--- config.mk ---
export PLATFORM = asap7
export DESIGN_NAME = stage_collision_scanner
export DESIGN_NICKNAME = d
export VERILOG_FILES = /design/src/rtl/collision_pkg.sv /design/src/rtl/stage_collision_box_contact.sv /design/src/rtl/stage_collision_scanner.sv
export SDC_FILE = /design/constraint.sdc
export NUM_CORES = 1
export LEC_CHECK = 0
export ABC_AREA = 1
export ABC_CLOCK_PERIOD_IN_PS = 1208
export CAP_MARGIN = 20
export CORE_MARGIN = 1.5
export CORE_UTILIZATION = 35
export CORNER = TC
export CTS_BUF_LIST = BUFx4_ASAP7_75t_R
export DETAILED_ROUTE_END_ITERATION = 16
export DONT_BUFFER_PORTS = 1
export SETUP_SLACK_MARGIN = 5.0
export SYNTH_ARGS = -nofsm -noshare
export SYNTH_HDL_FRONTEND = slang
export SYNTH_SLANG_ARGS = --single-unit
--- constraint.sdc ---
# times in ps, capacitances in fF
create_clock -name clock -period 1208 [get_ports clock]
set_clock_uncertainty 5 [all_clocks]
set_input_delay 181.2 -clock clock [delete_from_list [all_inputs] [get_ports clock]]
set_output_delay 181.2 -clock clock [all_outputs]
set_load 2 [all_outputs]
--- src/rtl/collision_pkg.sv ---
// Shared contact codes, stage box field layout and contact priority ranking
// for the stage collision scanner.
package collision_pkg;

  localparam logic [3:0] CONTACT_NONE  = 4'b0000;
  localparam logic [3:0] CONTACT_FLOOR = 4'b0100;
  localparam logic [3:0] CONTACT_PLAT  = 4'b1100;
  localparam logic [3:0] CONTACT_CEIL  = 4'b0101;
  localparam logic [3:0] CONTACT_LEFT  = 4'b0110;
  localparam logic [3:0] CONTACT_RIGHT = 4'b0111;

  // Table entry layout: {valid, plat, x0, y0, x1, y1}
  localparam int BOX_Y1_LSB    = 0;
  localparam int BOX_X1_LSB    = 16;
  localparam int BOX_Y0_LSB    = 32;
  localparam int BOX_X0_LSB    = 48;
  localparam int BOX_PLAT_BIT  = 64;
  localparam int BOX_VALID_BIT = 65;
  localparam int BOX_W         = 66;

  typedef logic [BOX_W-1:0] boxEntry_t;

  function automatic logic [2:0] contactRank(input logic [3:0] code);
    case (code)
      CONTACT_FLOOR: contactRank = 3'd5;
      CONTACT_PLAT:  contactRank = 3'd4;
      CONTACT_CEIL:  contactRank = 3'd3;
      CONTACT_LEFT:  contactRank = 3'd2;
      CONTACT_RIGHT: contactRank = 3'd1;
      default:       contactRank = 3'd0;
    endcase
  endfunction

endpackage

--- src/rtl/stage_collision_box_contact.sv ---
// Combinational contact classifier for one stage box against the latched
// player hitbox; all geometry is widened to 17 bits so sums never wrap.
module box_contact
  import collision_pkg::*;
#(
  parameter int PLAYER_W = 16,
  parameter int PLAYER_H = 24,
  parameter int TOL      = 2
) (
  input  logic [15:0]      px_i,
  input  logic [15:0]      py_i,
  input  logic             drop_i,
  input  logic [BOX_W-1:0] entry_i,
  output logic [3:0]       code_o
);

  localparam logic [16:0] W17   = 17'(PLAYER_W);
  localparam logic [16:0] H17   = 17'(PLAYER_H);
  localparam logic [16:0] TOL17 = 17'(TOL);

  logic [16:0] x0, y0, x1, y1, pxE, pyE;
  logic        hOverlap, vOverlap, floorHit, ceilHit, leftHit, rightHit;

  assign x0  = {1'b0, entry_i[BOX_X0_LSB +: 16]};
  assign y0  = {1'b0, entry_i[BOX_Y0_LSB +: 16]};
  assign x1  = {1'b0, entry_i[BOX_X1_LSB +: 16]};
  assign y1  = {1'b0, entry_i[BOX_Y1_LSB +: 16]};
  assign pxE = {1'b0, px_i};
  assign pyE = {1'b0, py_i};

  assign hOverlap = (pxE < x1) && (pxE + W17 > x0);
  assign vOverlap = (pyE < y1) && (pyE + H17 > y0);
  assign floorHit = hOverlap && (pyE <= y1) && (pyE + TOL17 >= y1);
  assign ceilHit  = hOverlap && (pyE + H17 >= y0) && (pyE + H17 <= y0 + TOL17);
  assign leftHit  = vOverlap && (pxE <= x1) && (pxE + TOL17 >= x1);
  assign rightHit = vOverlap && (pxE + W17 >= x0) && (pxE + W17 <= x0 + TOL17);

  // Platforms only ever act as a floor, and vanish while the player drops.
  always_comb begin
    code_o = CONTACT_NONE;
    if (entry_i[BOX_VALID_BIT]) begin
      if (entry_i[BOX_PLAT_BIT]) begin
        if (!drop_i && floorHit) code_o = CONTACT_PLAT;
      end else if (floorHit) code_o = CONTACT_FLOOR;
      else if (ceilHit)      code_o = CONTACT_CEIL;
      else if (leftHit)      code_o = CONTACT_LEFT;
      else if (rightHit)     code_o = CONTACT_RIGHT;
    end
  end

endmodule

--- src/rtl/stage_collision_scanner.sv ---
// Per-frame scan of the stage box table, one entry per clock, resolving the
// highest-priority contact into the wall code consumed by the physics stage.
module stage_collision_scanner
  import collision_pkg::*;
#(
  parameter int NUM_BOXES = 8,
  parameter int PLAYER_W  = 16,
  parameter int PLAYER_H  = 24,
  parameter int TOL       = 2
) (
  input  logic                         clock,
  input  logic                         reset,
  input  logic [31:0]                  position,
  input  logic                         drop_in,
  input  logic                         sample,
  input  logic                         box_we,
  input  logic [$clog2(NUM_BOXES)-1:0] box_addr,
  input  logic [63:0]                  box_wdata,
  input  logic                         box_wplat,
  input  logic                         box_wvalid,
  output logic [3:0]                   wall,
  output logic                         busy,
  output logic                         done
);

  localparam int IDX_W = $clog2(NUM_BOXES);
  localparam logic [IDX_W-1:0] LAST_IDX = IDX_W'(NUM_BOXES - 1);

  localparam logic [1:0] ST_IDLE   = 2'd0;
  localparam logic [1:0] ST_SCAN   = 2'd1;
  localparam logic [1:0] ST_COMMIT = 2'd2;

  boxEntry_t        boxTable_q [NUM_BOXES];
  logic [1:0]       state_q, state_d;
  logic [IDX_W-1:0] idx_q, idx_d;
  logic [3:0]       best_q, best_d, wall_q, wall_d, boxCode;
  logic [15:0]      px_q, px_d, py_q, py_d;
  logic             drop_q, drop_d, done_q, done_d;

  box_contact #(
    .PLAYER_W(PLAYER_W),
    .PLAYER_H(PLAYER_H),
    .TOL     (TOL)
  ) u_contact (
    .px_i   (px_q),
    .py_i   (py_q),
    .drop_i (drop_q),
    .entry_i(boxTable_q[idx_q]),
    .code_o (boxCode)
  );

  // Only the valid bits need clearing; stale geometry is never looked at.
  always_ff @(posedge clock) begin
    if (reset) begin
      for (int i = 0; i < NUM_BOXES; i++) boxTable_q[i][BOX_VALID_BIT] <= 1'b0;
    end else if (box_we) begin
      boxTable_q[box_addr] <= {box_wvalid, box_wplat, box_wdata};
    end
  end

  always_comb begin
    state_d = state_q;
    idx_d   = idx_q;
    best_d  = best_q;
    wall_d  = wall_q;
    px_d    = px_q;
    py_d    = py_q;
    drop_d  = drop_q;
    done_d  = 1'b0;
    case (state_q)
      ST_IDLE: begin
        if (sample) begin
          px_d    = position[31:16];
          py_d    = position[15:0];
          drop_d  = drop_in;
          idx_d   = '0;
          best_d  = CONTACT_NONE;
          state_d = ST_SCAN;
        end
      end
      ST_SCAN: begin
        if (contactRank(boxCode) > contactRank(best_q)) best_d = boxCode;
        idx_d = idx_q + 1'b1;
        if (idx_q == LAST_IDX) state_d = ST_COMMIT;
      end
      ST_COMMIT: begin
        wall_d  = best_q;
        done_d  = 1'b1;
        state_d = ST_IDLE;
      end
      default: state_d = ST_IDLE;
    endcase
  end

  always_ff @(posedge clock) begin
    if (reset) begin
      state_q <= ST_IDLE;
      idx_q   <= '0;
      best_q  <= CONTACT_NONE;
      wall_q  <= CONTACT_NONE;
      px_q    <= '0;
      py_q    <= '0;
      drop_q  <= 1'b0;
      done_q  <= 1'b0;
    end else begin
      state_q <= state_d;
      idx_q   <= idx_d;
      best_q  <= best_d;
      wall_q  <= wall_d;
      px_q    <= px_d;
      py_q    <= py_d;
      drop_q  <= drop_d;
      done_q  <= done_d;
    end
  end

  assign wall = wall_q;
  assign done = done_q;
  assign busy = (state_q == ST_SCAN) || (state_q == ST_COMMIT);

endmodule

* Yosys cells after proc, flatten, opt, wreduce, memory -nomap -nowiden
Memory sizes are Yosys's and may differ from the RTL's. A register that Yosys moved wholly into a read port is not among the register bits.
Index checks and enable logic that the tools add are counted.
** Word-level totals
- Register bits :: 47
- Bits in writable memories :: 528
- Input port bits :: 106
- Output and inout bits :: 6
- Word-level logic and storage cells :: 95
- Memories :: 1
** Operators by class
- Add/sub/neg operators :: 7
- Magnitude comparators :: 13
- Equality and inequality tests :: 16
- Multiplexer cells :: 30
- Reductions and logical operators :: 20
** Memory list
- boxTable_q :: depth 8, width 66, read ports 1, clocked after memory_dff 1, wr ports 8, RTL line stage_collision_scanner.sv:33 : boxEntry_t boxTable_q [NUM_BOXES];
** Operators with widths (number)
- adder 16 x 2 -> 17 bit (second input constant) :: 4
- >= comparator 17 x 16 -> 1 bit :: 4
- 2-to-1 mux 66 bit :: 1
- OR reduction 66 bit :: 1
- adder 16 x 5 -> 17 bit (second input constant) :: 2
- > comparator 17 x 16 -> 1 bit :: 2
- less-or-equal comparator 17 bit :: 2
- == test 4 x 3 -> 1 bit (second input constant) :: 8
- less-or-equal comparator 16 bit :: 2
- < comparator 16 bit :: 2
- 2-to-1 mux 4 bit :: 8
- case mux 3 bit (5 select lines) :: 2
- 2-to-1 mux 3 bit :: 7
- logical AND 1 bit :: 11
- == test 4 bit (second input constant) :: 2
- case mux 4 bit (2 select lines) :: 1
- 2-to-1 mux 1 bit :: 6
- 2-to-1 mux 2 bit :: 3
- != test 2 bit (second input constant) :: 3
- case mux 3 bit (2 select lines) :: 1
- AND reduction 2 bit :: 3
- case mux 2 bit (2 select lines) :: 1
- adder 3 x 1 -> 3 bit (second input constant) :: 1
- == test 3 bit (second input constant) :: 1
- 8 further kinds :: 8

* Depth between registers and ports, before layout
Gate-level depths: netlist (run 1).
- Word-level depth :: 17
- Gate-level depth with buffers :: 28
- Gate-level depth less buffers :: 26

* By module
From an unflattened synthesis (run 1), not the netlist that was laid out.
** Second synthesis, totals
- Cell total of the unflattened synthesis :: 3855
- Area total of the unflattened synthesis :: 469.389 um2
** Modules (own cells, without submodules)
- stage_collision_scanner :: instances 1, cells an instance 2791, area an instance 364.471 um2, seq. area each 168.545 um2
- box_contact :: instances 1, cells an instance 1064, area an instance 104.918 um2, seq. area each 0.000 um2

* Worst setup path after synthesis (run 1)
No wires, ideal clock.
- Path kind :: reg-to-reg
- From :: register with a tool-made name
- To :: register best_q[0]
- Library setup time :: 20.3 ps
- Arrival :: 559.3 ps
- Data required time :: 1182.7 ps
- Slack :: 623.3 ps
- Cell stages (with the launch flop) :: 27
- Period minus slack after synthesis :: 584.7 ps
- Cell sequence :: DFFHQNx1 -> BUFx6f -> INVx4 -> BUFx4f -> BUFx4f -> BUFx3 -> AO21x1 -> AO21x1 -> AOI21x1 -> NOR2x1 -> INVx1 -> OA21x2 -> NOR2x1 -> NAND3x1 -> NOR2x1 -> AOI21x1 -> INVx1 -> NAND2x1 -> NOR2x1 -> NAND2x2 -> OAI21x1 -> NOR2x1 -> NAND2x1 -> NAND2x1 -> OAI21x1 -> AND2x2 -> NOR2x2
** RTL lines
- end signal, assigned :: RTL line stage_collision_scanner.sv:108 : best_q <= best_d;
- end, declared :: RTL line stage_collision_scanner.sv:36 : logic [3:0] best_q, best_d, wall_q, wall_d, boxCode;

==> results.md, run 1 <==
- Mean area per synthesized cell: roughly 0.12 sq um
- Initial drt markers: 489
- Peak VDD IR: 1021 uV
- Period Utilization, post-route: 70.54%
- Overall overflow remaining after global route: 0
- Top-Level Pins: 112
- Final total negative setup slack: 0 ps
- FMAX: 1.174 GHz
- Root Buffer: BUFx4
- R2r setup slk: 356 ps
- Peak fanout along the critical path: 35
- Reported leakage power: 386.6 nW
- Result of the run: complete, no violations
- Floorplan Core Area: between 1000 and 1500 sq um
- Capturing element of the worst setup path: best_q[3]$_SDFFE_PP0P_
- Post-CTS resize count: 0
- Sinks on Clock Net: between 500 and 600
- Share of post-route cells with drive strength above 1: 13.90%
- Areal power density over the cells: 4021 nW/um^2
- Data required time of the worst path: 1314 ps
- Antenna Nets Post-Route: 0
- Routed Wire Length: 11400 um
- Sequential cell area fraction in the yosys report: between 30% and 40%
- Register-to-Register Path Depth: 21
- Antenna diodes: 0
- Crit Reg-Reg Endpoint: best_q[3]$_SDFFE_PP0P_
- Class of the tightest hold or removal check: in -> reg
- Final min period: around 850 ps
- Cell depth of the worst min-delay path: 1
- Normalized max-slew margin: just under 9%
- Number of setup buffers added after CTS: 0
- RSZ-0062 raised after global routing: false
- Crit Path Class: reg -> reg
- Dpl cell area: 479.1 sq um
- Initial DRT Pass Iterations: 4
- Number of buffers on the longest clock path: 3
- Share of synthesized flip-flops with an asynchronous set or reset: 0%
- Final Instance Area: 495.8 sq um
- Area growth syn-to-layout: 1.829%
- Number of buffers created by CTS: 101
- Clock-pin slew of the registers on the worst-case setup and hold paths: 19 ps
- Floorplan row count: 137
- Count of hold buffers inserted by post-cts repair: 0
- Global-route usage over all layers: between 8 and 9%
- Clock latency of the later-clocked register in the worst-skew pair: between 100 and 150 ps
- Count of synthesis-stage warnings from yosys: 1
- Worst EP arrival: 958 ps
- Floorplan die height: 40.30 um
- Kind of start point of the critical path: flip-flop
- Die outline width: 40.30 um
- Sort of element at the end of the critical path: flip-flop
- Fin nets: 4012
- Reported max-cap violation count: 0
- Synth unique cells: 42
- Starting Density: 35.33%
- Vias: about 32000
- Hold Slack: 55.50 ps
- Setup Viol. Count Final: 0
- Number of cells produced by synthesis: 4013
- Per-cell via count in the routed design: 7.527
- Largest net degree at the start of global routing: 105
- Wire length of the first global-routing pass: between 15000 and 20000 um
- Final Max Slew Viols: 0
- CTS tree: done
- Number of endpoints with negative hold slack in the final report: 0
- #FFs+latches synth: 578
- Post-Syn Area: about 500 sq um
- Post-DP HPWL: roughly 7500 um
- Synth Net Count: 4119
- Final standard cell utilization of the core: 35.97%
- Via count of the first global-routing pass: approximately 29000
- DRC viols: 0
- Routed length per placed instance: around 2.6 um
- Ys flop type: DFFHQNx1
- Transition at the pin with the smallest max-transition slack: 292.0 ps
- Die area: approximately 1600 sq um
- Routability Congestion: 0.5785
- # port buffers: 0
- H-Tree Depth: 3
[cell usage after synthesis, drive strengths merged (8+ instances only)]
master / number / share of area, %
INV: 279 / 2.6
BUF: 249 / 4.6
OA211: 11 / 0.26
OAI21: 216 / 5.2
OA21: 88 / 1.8
XOR2: 75 / 2.5
NOR3: 14 / 0.49
AND3: 59 / 1.1
AO21: 876 / 16
OR3: 24 / 0.43
AOI21: 234 / 5.6
OR2: 17 / 0.31
NOR2: 828 / 15
NAND3: 39 / 1.4
MAJ: 8 / 0.22
NAND2: 305 / 5.7
DFFHQN: 578 / 35
AND2: 82 / 1.5
[kinds of logic after synthesis]
kind of cell | synth area share, %
buffers and inverters | 7.124
AO/OA/AOI/OAI | 29.34
AND/OR/NAND/NOR | 26.03
XOR/XNOR | 2.674
flip-flops | 34.61
adder cells (fa/ha/maj) | 0.2156
[area by class of cell]
cell class / instances / area, sq um
clock buffer: 144 / 14.70
clock inverter: 25 / 1.575
timing repair buffer: 39 / 4.695
tap: 343 / 10.00
multi-input combinational: 2907 / 283.7
sequential: 578 / 168.6
fill: 6634 / 882.4
inverter: 279 / 12.54
[power breakdown]
group          internal [mW]  total (mW)  switching (mW)
logic                  0.324       0.682           0.357
registers              0.780       0.883           0.103
clock network          0.216       0.429           0.213
total                   1.32        1.99           0.673
[state kept, by name, summed over array words and instances, names as in the netlist, named ones only]
name / flops
boxTable_q: 528
px_q: 16
py_q: 16
best_q: 4
wall: 4
idx_q: 3
state_q: 2
done: 1
drop_q: 1
[layout by cell type (no fill, tap or decap), types with 2 or more instances in the layout]
cell / count
OR3x1: 24
NAND3x1: 35
OR2x2: 17
BUFx3: 25
INVx2: 29
DFFHQNx3: 3
OAI21x1: 216
AOI21x1: 234
INVx3: 2
NAND2x1: 290
NOR3x1: 13
BUFx10: 3
OA21x2: 88
NOR2x2: 24
NOR2x1: 804
BUFx4: 144
INVx1: 267
NAND3x2: 4
AND3x1: 59
AND2x2: 81
NAND2x2: 15
AOI211x1: 5
XOR2x2: 74
XNOR2x2: 5
OA211x2: 11
AO21x1: 876
AO22x1: 3
BUFx6f: 10
DFFHQNx1: 575
MAJx2: 8
AOI22x1: 6
INVx4: 4
OAI22x1: 7
[routing by layer]
metal | part of all wire, % | routed length [um] | GRT usage [%] | vias up
M1 | - | - | - | 12985
M7 | 0 | 0 | 0 | -
M2 | 41 | 4643 | 19.06 | 17978
M6 | 0 | 0 | 0 | 2
M5 | 3.1 | 351 | 2.092 | 2
M3 | 46 | 5292 | 16.33 | 1284
M4 | 9.8 | 1115 | 3.129 | 229
[per-stage QoR]
stage	total power [mW]	cells	setup WS, ps
5_1_grt	2.065	4315	318.2
3_3_place_gp	1.579	4145	375.7
2_1_floorplan	1.527	4013	623.3
6_report	1.994	4315	355.9
3_5_place_dp	1.581	4145	368.5
4_1_cts	2.000	4314	363.6
[worst min path at each step]
stage / startpoint / endpoint / slack, ps
floorplan: boxTable_q[3][65]$_SDFFCE_PN0P_ / boxTable_q[3][65]$_SDFFCE_PN0P_ / 57
global placement: boxTable_q[7][65]$_SDFFCE_PN0P_ / boxTable_q[7][65]$_SDFFCE_PN0P_ / 58
detailed placement: boxTable_q[7][65]$_SDFFCE_PN0P_ / boxTable_q[7][65]$_SDFFCE_PN0P_ / 59
CTS: reset / done$_SDFF_PP0_ / 43
global route: reset / done$_SDFF_PP0_ / 38
finish: reset / done$_SDFF_PP0_ / 55
[critical path, cell delays in order (launching register included)]
cell,delay (ps)
DFFHQNx3,128
INVx4,86
BUFx6f,48
AOI21x1,40
NOR2x2,35
NOR2x2,32
NAND2x1,27
NOR2x2,24
NAND2x1,27
AOI21x1,23
NOR2x1,21
NAND2x1,20
OR3x1,34
OR2x2,26
AND2x2,22
OAI21x1,19
NOR2x1,21
NAND2x1,19
NAND2x1,12
OAI21x1,31
AND2x2,33
NOR2x2,10
(Power assumes the default switching activity.)
==> inputs of run 2 (changes only) <==
ABC_CLOCK_PERIOD_IN_PS = 770   (was 1208)
clock period = 770 ps   (was 1208 ps; I/O delays follow)
==> results.md, run 2 (synthesized netlist as in run 1, its figures left out) <==
- Result of the run: complete, no violations (unchanged)
- Critical path buffer and inverter count: 3 (was 2)
- Hold path startpoint: position[17] (was reset)
- Data required time of the worst path: 869 ps (was 1314 ps)
- Routability Congestion: 0.5653 (was 0.5785)
- Most frequent cell on the critical path: OAI21x1 (was NAND2x1)
- Final total negative setup slack: 0 ps (unchanged)
- Clock-pin slew of the registers on the worst-case setup and hold paths: 20 ps (was 19 ps)
- Worst EP arrival: 854 ps (was 958 ps)
- Relative contribution of sequential cells to total power: 43.3% (was 44.3%)
- Reported max-cap violation count: 0 (unchanged)
- Normalized max-slew margin: 27.71% (was 8.738%)
- Initial DRT Pass Iterations: 4 (unchanged)
- Peak fanout along the critical path: 73 (was 35)
- Peak VDD IR: 1571 uV (was 1021 uV)
- DRC viols: 0 (unchanged)
- Final Max Slew Viols: 0 (unchanged)
- Cell family with the largest share of critical-path delay: simple AND/OR/NAND/NOR gates (unchanged)
- Sort of element at the end of the critical path: flip-flop (unchanged)
- Clock latency of the later-clocked register in the worst-skew pair: 122 ps (was 119 ps)
- Overall overflow remaining after global route: 0 (unchanged)
- Clock power frac: 22.2% (was 21.5%)
- Die outline width: 40.30 um (unchanged)
- Reported leakage power: 403.5 nW (was 386.6 nW)
- Period Utilization, post-route: 98.14% (was 70.54%)
- Via count of the first global-routing pass: 29347 (was 29293)
- Wire length of the first global-routing pass: 16890 um (was 16920 um)
- Final standard cell utilization of the core: 36.94% (was 35.97%)
- Number of buffers on the longest clock path: 3 (unchanged)
- Crit Path Class: reg -> reg (unchanged)
- Reg with most FFs: boxTable_q (unchanged)
- Setup Viol. Count Final: 0 (unchanged)
- Number of buffers created by CTS: 102 (was 101)
- Registers with the most flip-flops: boxTable_q (528), px_q (16), py_q (16) (unchanged)
- Per-cell via count in the routed design: 7.412 (was 7.527)
- Post-DP HPWL: 7753 um (was 7535 um)
- CP peak stage delay: 97 ps (was 128 ps)
- CTS tree: done (unchanged)
- # port buffers: 0 (unchanged)
- Global-route usage over all layers: 8.228% (was 8.307%)
- Share of post-route cells with drive strength above 1: 17.26% (was 13.90%)
- Area growth syn-to-layout: 4.563% (was 1.829%)
- Fin nets: 4165 (was 4012)
- Sinks on Clock Net: 578 (unchanged)
- Net Switching: 1.078 mW (was 0.6732 mW)
- Top-Level Pins: 112 (unchanged)
- Antenna Nets Post-Route: 0 (unchanged)
- Routed length per placed instance: 2.531 um (was 2.642 um)
- Starting Density: 35.33% (unchanged)
- Pint: 2.114 mW (was 1.320 mW)
- Final min period: 755.7 ps (was 852.1 ps)
- H-Tree Depth: 3 (unchanged)
- Die area: 1624 sq um (unchanged)
- Initial drt markers: 507 (was 489)
- Floorplan row count: 137 (unchanged)
- Areal power density over the cells: 6270 nW/um^2 (was 4021 nW/um^2)
- Antenna diodes: 0 (unchanged)
- Series of cell instances along the critical path: BUFx10 -> AND2x2 -> AOI211x1 -> OAI21x1 -> NAND2x1 -> INVx1 -> NOR2x2 -> AND2x2 -> INVx1 -> OAI21x1 -> AOI21x1 -> OAI21x1 -> NOR2x1 -> NAND2x1 -> OR2x2 -> AND2x2 -> OAI21x1 -> NOR2x1 -> NAND2x1 -> NAND2x1 -> OAI21x1 -> AND2x2 -> NOR2x2 (was INVx4 -> BUFx6f -> AOI21x1 -> NOR2x2 -> NOR2x2 -> NAND2x1 -> NOR2x2 -> NAND2x1 -> AOI21x1 -> NOR2x1 -> NAND2x1 -> OR3x1 -> OR2x2 -> AND2x2 -> OAI21x1 -> NOR2x1 -> NAND2x1 -> NAND2x1 -> OAI21x1 -> AND2x2 -> NOR2x2)
- Number of endpoints with negative hold slack in the final report: 0 (unchanged)
- Vias: 33167 (was 32480)
- Floorplan Core Area: 1378 sq um (unchanged)
- Class of the tightest hold or removal check: in -> reg (unchanged)
- FMAX: 1.323 GHz (was 1.174 GHz)
- Most frequent cells in the layout: AO21x1 (876), NOR2x1 (803), DFFHQNx1 (575) (was AO21x1 (876), NOR2x1 (804), DFFHQNx1 (575))
- Total design power: 3.192 mW (was 1.994 mW)
- Kind of start point of the critical path: flip-flop (unchanged)
- Slowest stage cell, crit path: DFFHQNx3 (unchanged)
- Root Buffer: BUFx4 (unchanged)
- Flip-flop count of the largest register, all copies and words added: 528 (unchanged)
- RSZ-0062 raised after global routing: false (unchanged)
- Routed Wire Length: 11330 um (was 11400 um)
- Most common cell after layout, fill and taps aside: AO21x1 (unchanged)
- Transition at the pin with the smallest max-transition slack: 231.3 ps (was 292.0 ps)
- Combinational cell fraction of total power: 34.5% (was 34.2%)
- Largest net degree at the start of global routing: 107 (was 105)
- Switch share: 33.78% (was 33.76%)
- Floorplan die height: 40.30 um (unchanged)
==> run 2: cell types whose count changed in the layout (fill, tap and decap cells not counted), moves of 2 or more <==
cell	change
BUFx10	+4
BUFx2	+120
BUFx3	+21
BUFx4	+15
BUFx6f	+7
INVx2	-8
INVx5	+2
==> run 2: repair_timing <==
action                                  in CTS  in global routing
endpoints found under the setup margin       0                  4
setup buffers                                0                  2
hold buffers                                99                 21
endpoints found under the hold margin      563                 21
resized for setup                            0                  2
==> run 2: power by group through the flow <==
stage	registers, mW	clock network [mW]	logic, mW
final	1.38	0.707	1.10
after global routing	1.40	0.750	1.16
after CTS	1.38	0.714	1.10
after detailed placement	1.41	0	1.07
after global placement	1.41	0	1.07
after floorplan	1.40	0	0.998
==> run 2: routing by layer <==
metal  GRT usage [%]  wire, um  vias to the layer above
M2             20.66      4978                    18345
M3             15.91      5228                     1318
M7                 0         0                        -
M5             1.574       267                        0
M1                 -         -                    13300
M6                 0         0                        0
M4             2.004       853                      204
==> run 2: stage by stage <==
stage          std cells  worst slack [ps]  hold slack [ps]  cell area, sq um
2_1_floorplan       4013             185.3            56.54             486.9
3_3_place_gp        4176             50.55            58.37             482.7
3_5_place_dp        4176             43.03            58.51             482.7
4_1_cts             4452             40.25           0.5795             507.4
5_1_grt             4475             4.971          0.03399             509.1
6_report            4475             14.32            15.96             509.1
==> run 2: path summary, 6_finish.rpt <==
kind / cells past startpoint / end / slack (ps)
worst min-delay path: 2 / px_q[1]$_SDFFE_PP0P_ / 16
worst max-delay path: 23 / best_q[0]$_SDFFE_PP0P_ / 14
worst min register to register: 2 / boxTable_q[1][65]$_SDFFCE_PN0P_ / 59
worst max register to register: 23 / best_q[0]$_SDFFE_PP0P_ / 14
==> run 2: worst reg2reg max path: stages (launching register included) <==
cell	delay, ps
DFFHQNx3	97
BUFx10	49
AND2x2	115
AOI211x1	19
OAI21x1	16
NAND2x1	45
INVx1	40
NOR2x2	21
AND2x2	32
INVx1	18
OAI21x1	21
AOI21x1	15
OAI21x1	20
NOR2x1	21
NAND2x1	20
OR2x2	24
AND2x2	21
OAI21x1	16
NOR2x1	21
NAND2x1	13
NAND2x1	15
OAI21x1	25
AND2x2	39
NOR2x2	11
==> run 2: cell type report <==
class	count	area, sq um
Timing Repair Buffer	191	16.78
Multi-Input combinational cell	2907	283.7
Sequential cell	578	168.6
Inverter	279	12.54
Clock inverter	19	1.312
Tap cell	343	10.00
Clock buffer	158	16.13
Fill cell	6848	869.1
==> inputs of run 3 (changes only) <==
ABC_CLOCK_PERIOD_IN_PS = 730   (was 770)
CAP_MARGIN = not set   (was 20)
clock period = 730 ps   (was 770 ps; I/O delays follow)
==> results.md, run 3 (synthesized netlist as in run 1, its figures left out) <==
- Normalized max-slew margin: 20.66% (was 27.71%)
- Routed Wire Length: 11360 um (was 11330 um)
- Routed length per placed instance: 2.532 um (was 2.531 um)
- Class of the tightest hold or removal check: in -> reg (unchanged)
- Hold path startpoint: box_wdata[13] (was position[17])
- Number of endpoints with negative hold slack in the final report: 0 (unchanged)
- Die outline width: 40.30 um (unchanged)
- Floorplan row count: 137 (unchanged)
- Final min period: 703.8 ps (was 755.7 ps)
- Sequential cell area: 168.6 sq um (unchanged)
- CTS tree: done (unchanged)
- Slowest stage cell, crit path: DFFHQNx3 (unchanged)
- Floorplan Core Area: 1378 sq um (unchanged)
- Peak fanout along the critical path: 82 (was 73)
- Final Non-Filler Cells: 4486 (was 4475)
- Routability Congestion: 0.5699 (was 0.5653)
- FMAX: 1.421 GHz (was 1.323 GHz)
- Antenna Nets Post-Route: 0 (unchanged)
- Registers with the most flip-flops: boxTable_q (528), px_q (16), py_q (16) (unchanged)
- Root Buffer: BUFx4 (unchanged)
- Via count of the first global-routing pass: 29383 (was 29347)
- Wire length of the first global-routing pass: 16940 um (was 16890 um)
- Area growth syn-to-layout: 4.887% (was 4.563%)
- Hold Path End: boxTable_q[4][13]$_DFFE_PP_ (was px_q[1]$_SDFFE_PP0P_)
- Most common cell after layout, fill and taps aside: AO21x1 (unchanged)
- # port buffers: 0 (unchanged)
- Sort of element at the end of the critical path: flip-flop (unchanged)
- Transition at the pin with the smallest max-transition slack: 253.9 ps (was 231.3 ps)
- Crit Path Class: reg -> reg (unchanged)
- Kind of start point of the critical path: flip-flop (unchanged)
- Areal power density over the cells: 6564 nW/um^2 (was 6270 nW/um^2)
- Antenna diodes: 0 (unchanged)
- R2r setup slk: 26 ps (was 14 ps)
- Number of cells after detailed placement: 4178 (was 4176)
- Overall overflow remaining after global route: 0 (unchanged)
- Post-Place Worst Slack: 21.95 ps (was 43.03 ps)
- Clock latency of the later-clocked register in the worst-skew pair: 122 ps (about the same)
- Series of cell instances along the critical path: BUFx6f -> BUFx10 -> NAND2x1 -> AOI21x1 -> OAI21x1 -> AND2x2 -> NOR3x1 -> NAND3x2 -> OAI21x1 -> AOI21x1 -> NOR2x1 -> NAND2x1 -> NOR2x1 -> NAND2x1 -> OR2x2 -> AND2x2 -> OAI21x1 -> NOR2x1 -> NAND2x1 -> NAND2x1 -> OAI21x1 -> AND2x2 -> NOR2x2 (was BUFx10 -> AND2x2 -> AOI211x1 -> OAI21x1 -> NAND2x1 -> INVx1 -> NOR2x2 -> AND2x2 -> INVx1 -> OAI21x1 -> AOI21x1 -> OAI21x1 -> NOR2x1 -> NAND2x1 -> OR2x2 -> AND2x2 -> OAI21x1 -> NOR2x1 -> NAND2x1 -> NAND2x1 -> OAI21x1 -> AND2x2 -> NOR2x2)
- Clock-pin slew of the registers on the worst-case setup and hold paths: 18 ps (was 20 ps)
- Global-route usage over all layers: 8.257% (was 8.228%)
- Floorplan die height: 40.30 um (unchanged)
- Data required time of the worst path: 827 ps (was 869 ps)
- Final total negative setup slack: 0 ps (unchanged)
- Sinks on Clock Net: 578 (unchanged)
- Final Instance Area: 510.7 sq um (was 509.1 sq um)
- Cell depth of the worst min-delay path: 2 (unchanged)
- Period Utilization, post-route: 96.41% (was 98.14%)
- Crit Reg-Reg Endpoint: best_q[3]$_SDFFE_PP0P_ (was best_q[0]$_SDFFE_PP0P_)
- Reported leakage power: 405.8 nW (was 403.5 nW)
- H-Tree Depth: 3 (unchanged)
- Dpl cell area: 483.1 sq um (was 482.7 sq um)
- Most frequent cells in the layout: AO21x1 (876), NOR2x1 (798), DFFHQNx1 (575) (was AO21x1 (876), NOR2x1 (803), DFFHQNx1 (575))
- Result of the run: complete, no violations (unchanged)
- Initial drt markers: 614 (was 507)
- Post-DP HPWL: 7806 um (was 7753 um)
- Worst EP arrival: 801 ps (was 854 ps)
- Starting Density: 35.33% (unchanged)
- Multi-input gate area: 284.5 sq um (was 283.7 sq um)
- Flip-flop count of the largest register, all copies and words added: 528 (unchanged)
- Reported max-cap violation count: 0 (unchanged)
- Die area: 1624 sq um (unchanged)
- Total design power: 3.352 mW (was 3.192 mW)
- Vias: 33128 (was 33167)
- Setup Viol. Count Final: 0 (unchanged)
- Most frequent cell on the critical path: NAND2x1 (was OAI21x1)
- Peak VDD IR: 1533 uV (was 1571 uV)
- Fin nets: 4187 (was 4165)
- Number of buffers on the longest clock path: 3 (unchanged)
- Share of post-route cells with drive strength above 1: 17.72% (was 17.26%)
- Top-Level Pins: 112 (unchanged)
- Register-to-Register Path Depth: 23 (unchanged)
- Per-cell via count in the routed design: 7.385 (was 7.412)
- Reg with most FFs: boxTable_q (unchanged)
- Number of buffers created by CTS: 102 (unchanged)
- Largest net degree at the start of global routing: 93 (was 107)
- Minimum setup slack in the final design: 26.24 ps (was 14.32 ps)
- Initial DRT Pass Iterations: 4 (unchanged)
- CP peak stage delay: 72 ps (was 97 ps)
- Number of fill cells: 6752 (was 6848)
- DRC viols: 0 (unchanged)
- RSZ-0062 raised after global routing: false (unchanged)
- Final Max Slew Viols: 0 (unchanged)
run 3: power by group:
part	leakage (nW)	internal [mW]	switching, mW
clock	19.0	0.369	0.350
sequential	133	1.29	0.169
combinational	254	0.556	0.617
total	406	2.22	1.14
run 3: worst max-delay path by stage:
stage          startpoint                endpoint  cells after the start
2_1_floorplan   flip-flop  best_q[0]$_SDFFE_PP0P_                     26
3_3_place_gp    flip-flop  best_q[1]$_SDFFE_PP0P_                     24
3_5_place_dp    flip-flop  best_q[1]$_SDFFE_PP0P_                     24
4_1_cts         flip-flop  best_q[1]$_SDFFE_PP0P_                     24
5_1_grt         flip-flop  best_q[3]$_SDFFE_PP0P_                     26
6_report        flip-flop  best_q[3]$_SDFFE_PP0P_                     23
run 3: final cells by class:
class / instances / area share, %
clock buffers: 150 / 2.998
inverters: 279 / 2.458
multi-input cells: 2907 / 55.70
well taps: 343 / 1.958
repair buffers: 213 / 3.657
flip-flops and latches: 578 / 33.02
clock inverters: 16 / 0.2084
run 3: timing repair:
action                                 4_1_cts  5_1_grt
hold buffers                               122       13
setup endpoints to repair                    0        4
setup buffers                                0        7
endpoints found under the hold margin      563       15
gates resized for setup                      0       13
run 3: per-stage QoR:
stage          util (%)  hold WS, ps
3_3_place_gp      35.05        58.05
5_1_grt           37.05       0.3520
3_5_place_dp      35.05        58.30
6_report          37.05        16.43
4_1_cts           36.88      0.07630
2_1_floorplan         -        56.54
run 3: metal layers:
metal / global-route usage (%) / up-vias / wire length, um
M7: 0 / - / 0
M6: 0 / 0 / 0
M5: 1.899 / 0 / 341
M4: 2.231 / 228 / 889
M3: 15.84 / 1290 / 5211
M2: 20.38 / 18280 / 4918
M1: - / 13330 / -
run 3: critical path: cells and delay by family, from the launching register on:
kind | cells | cell delay (ps)
buffers and inverters | 2 | 60
AOI/OAI and AO/OA | 6 | 126
and+or+nand+nor | 15 | 362
DFF | 1 | 72
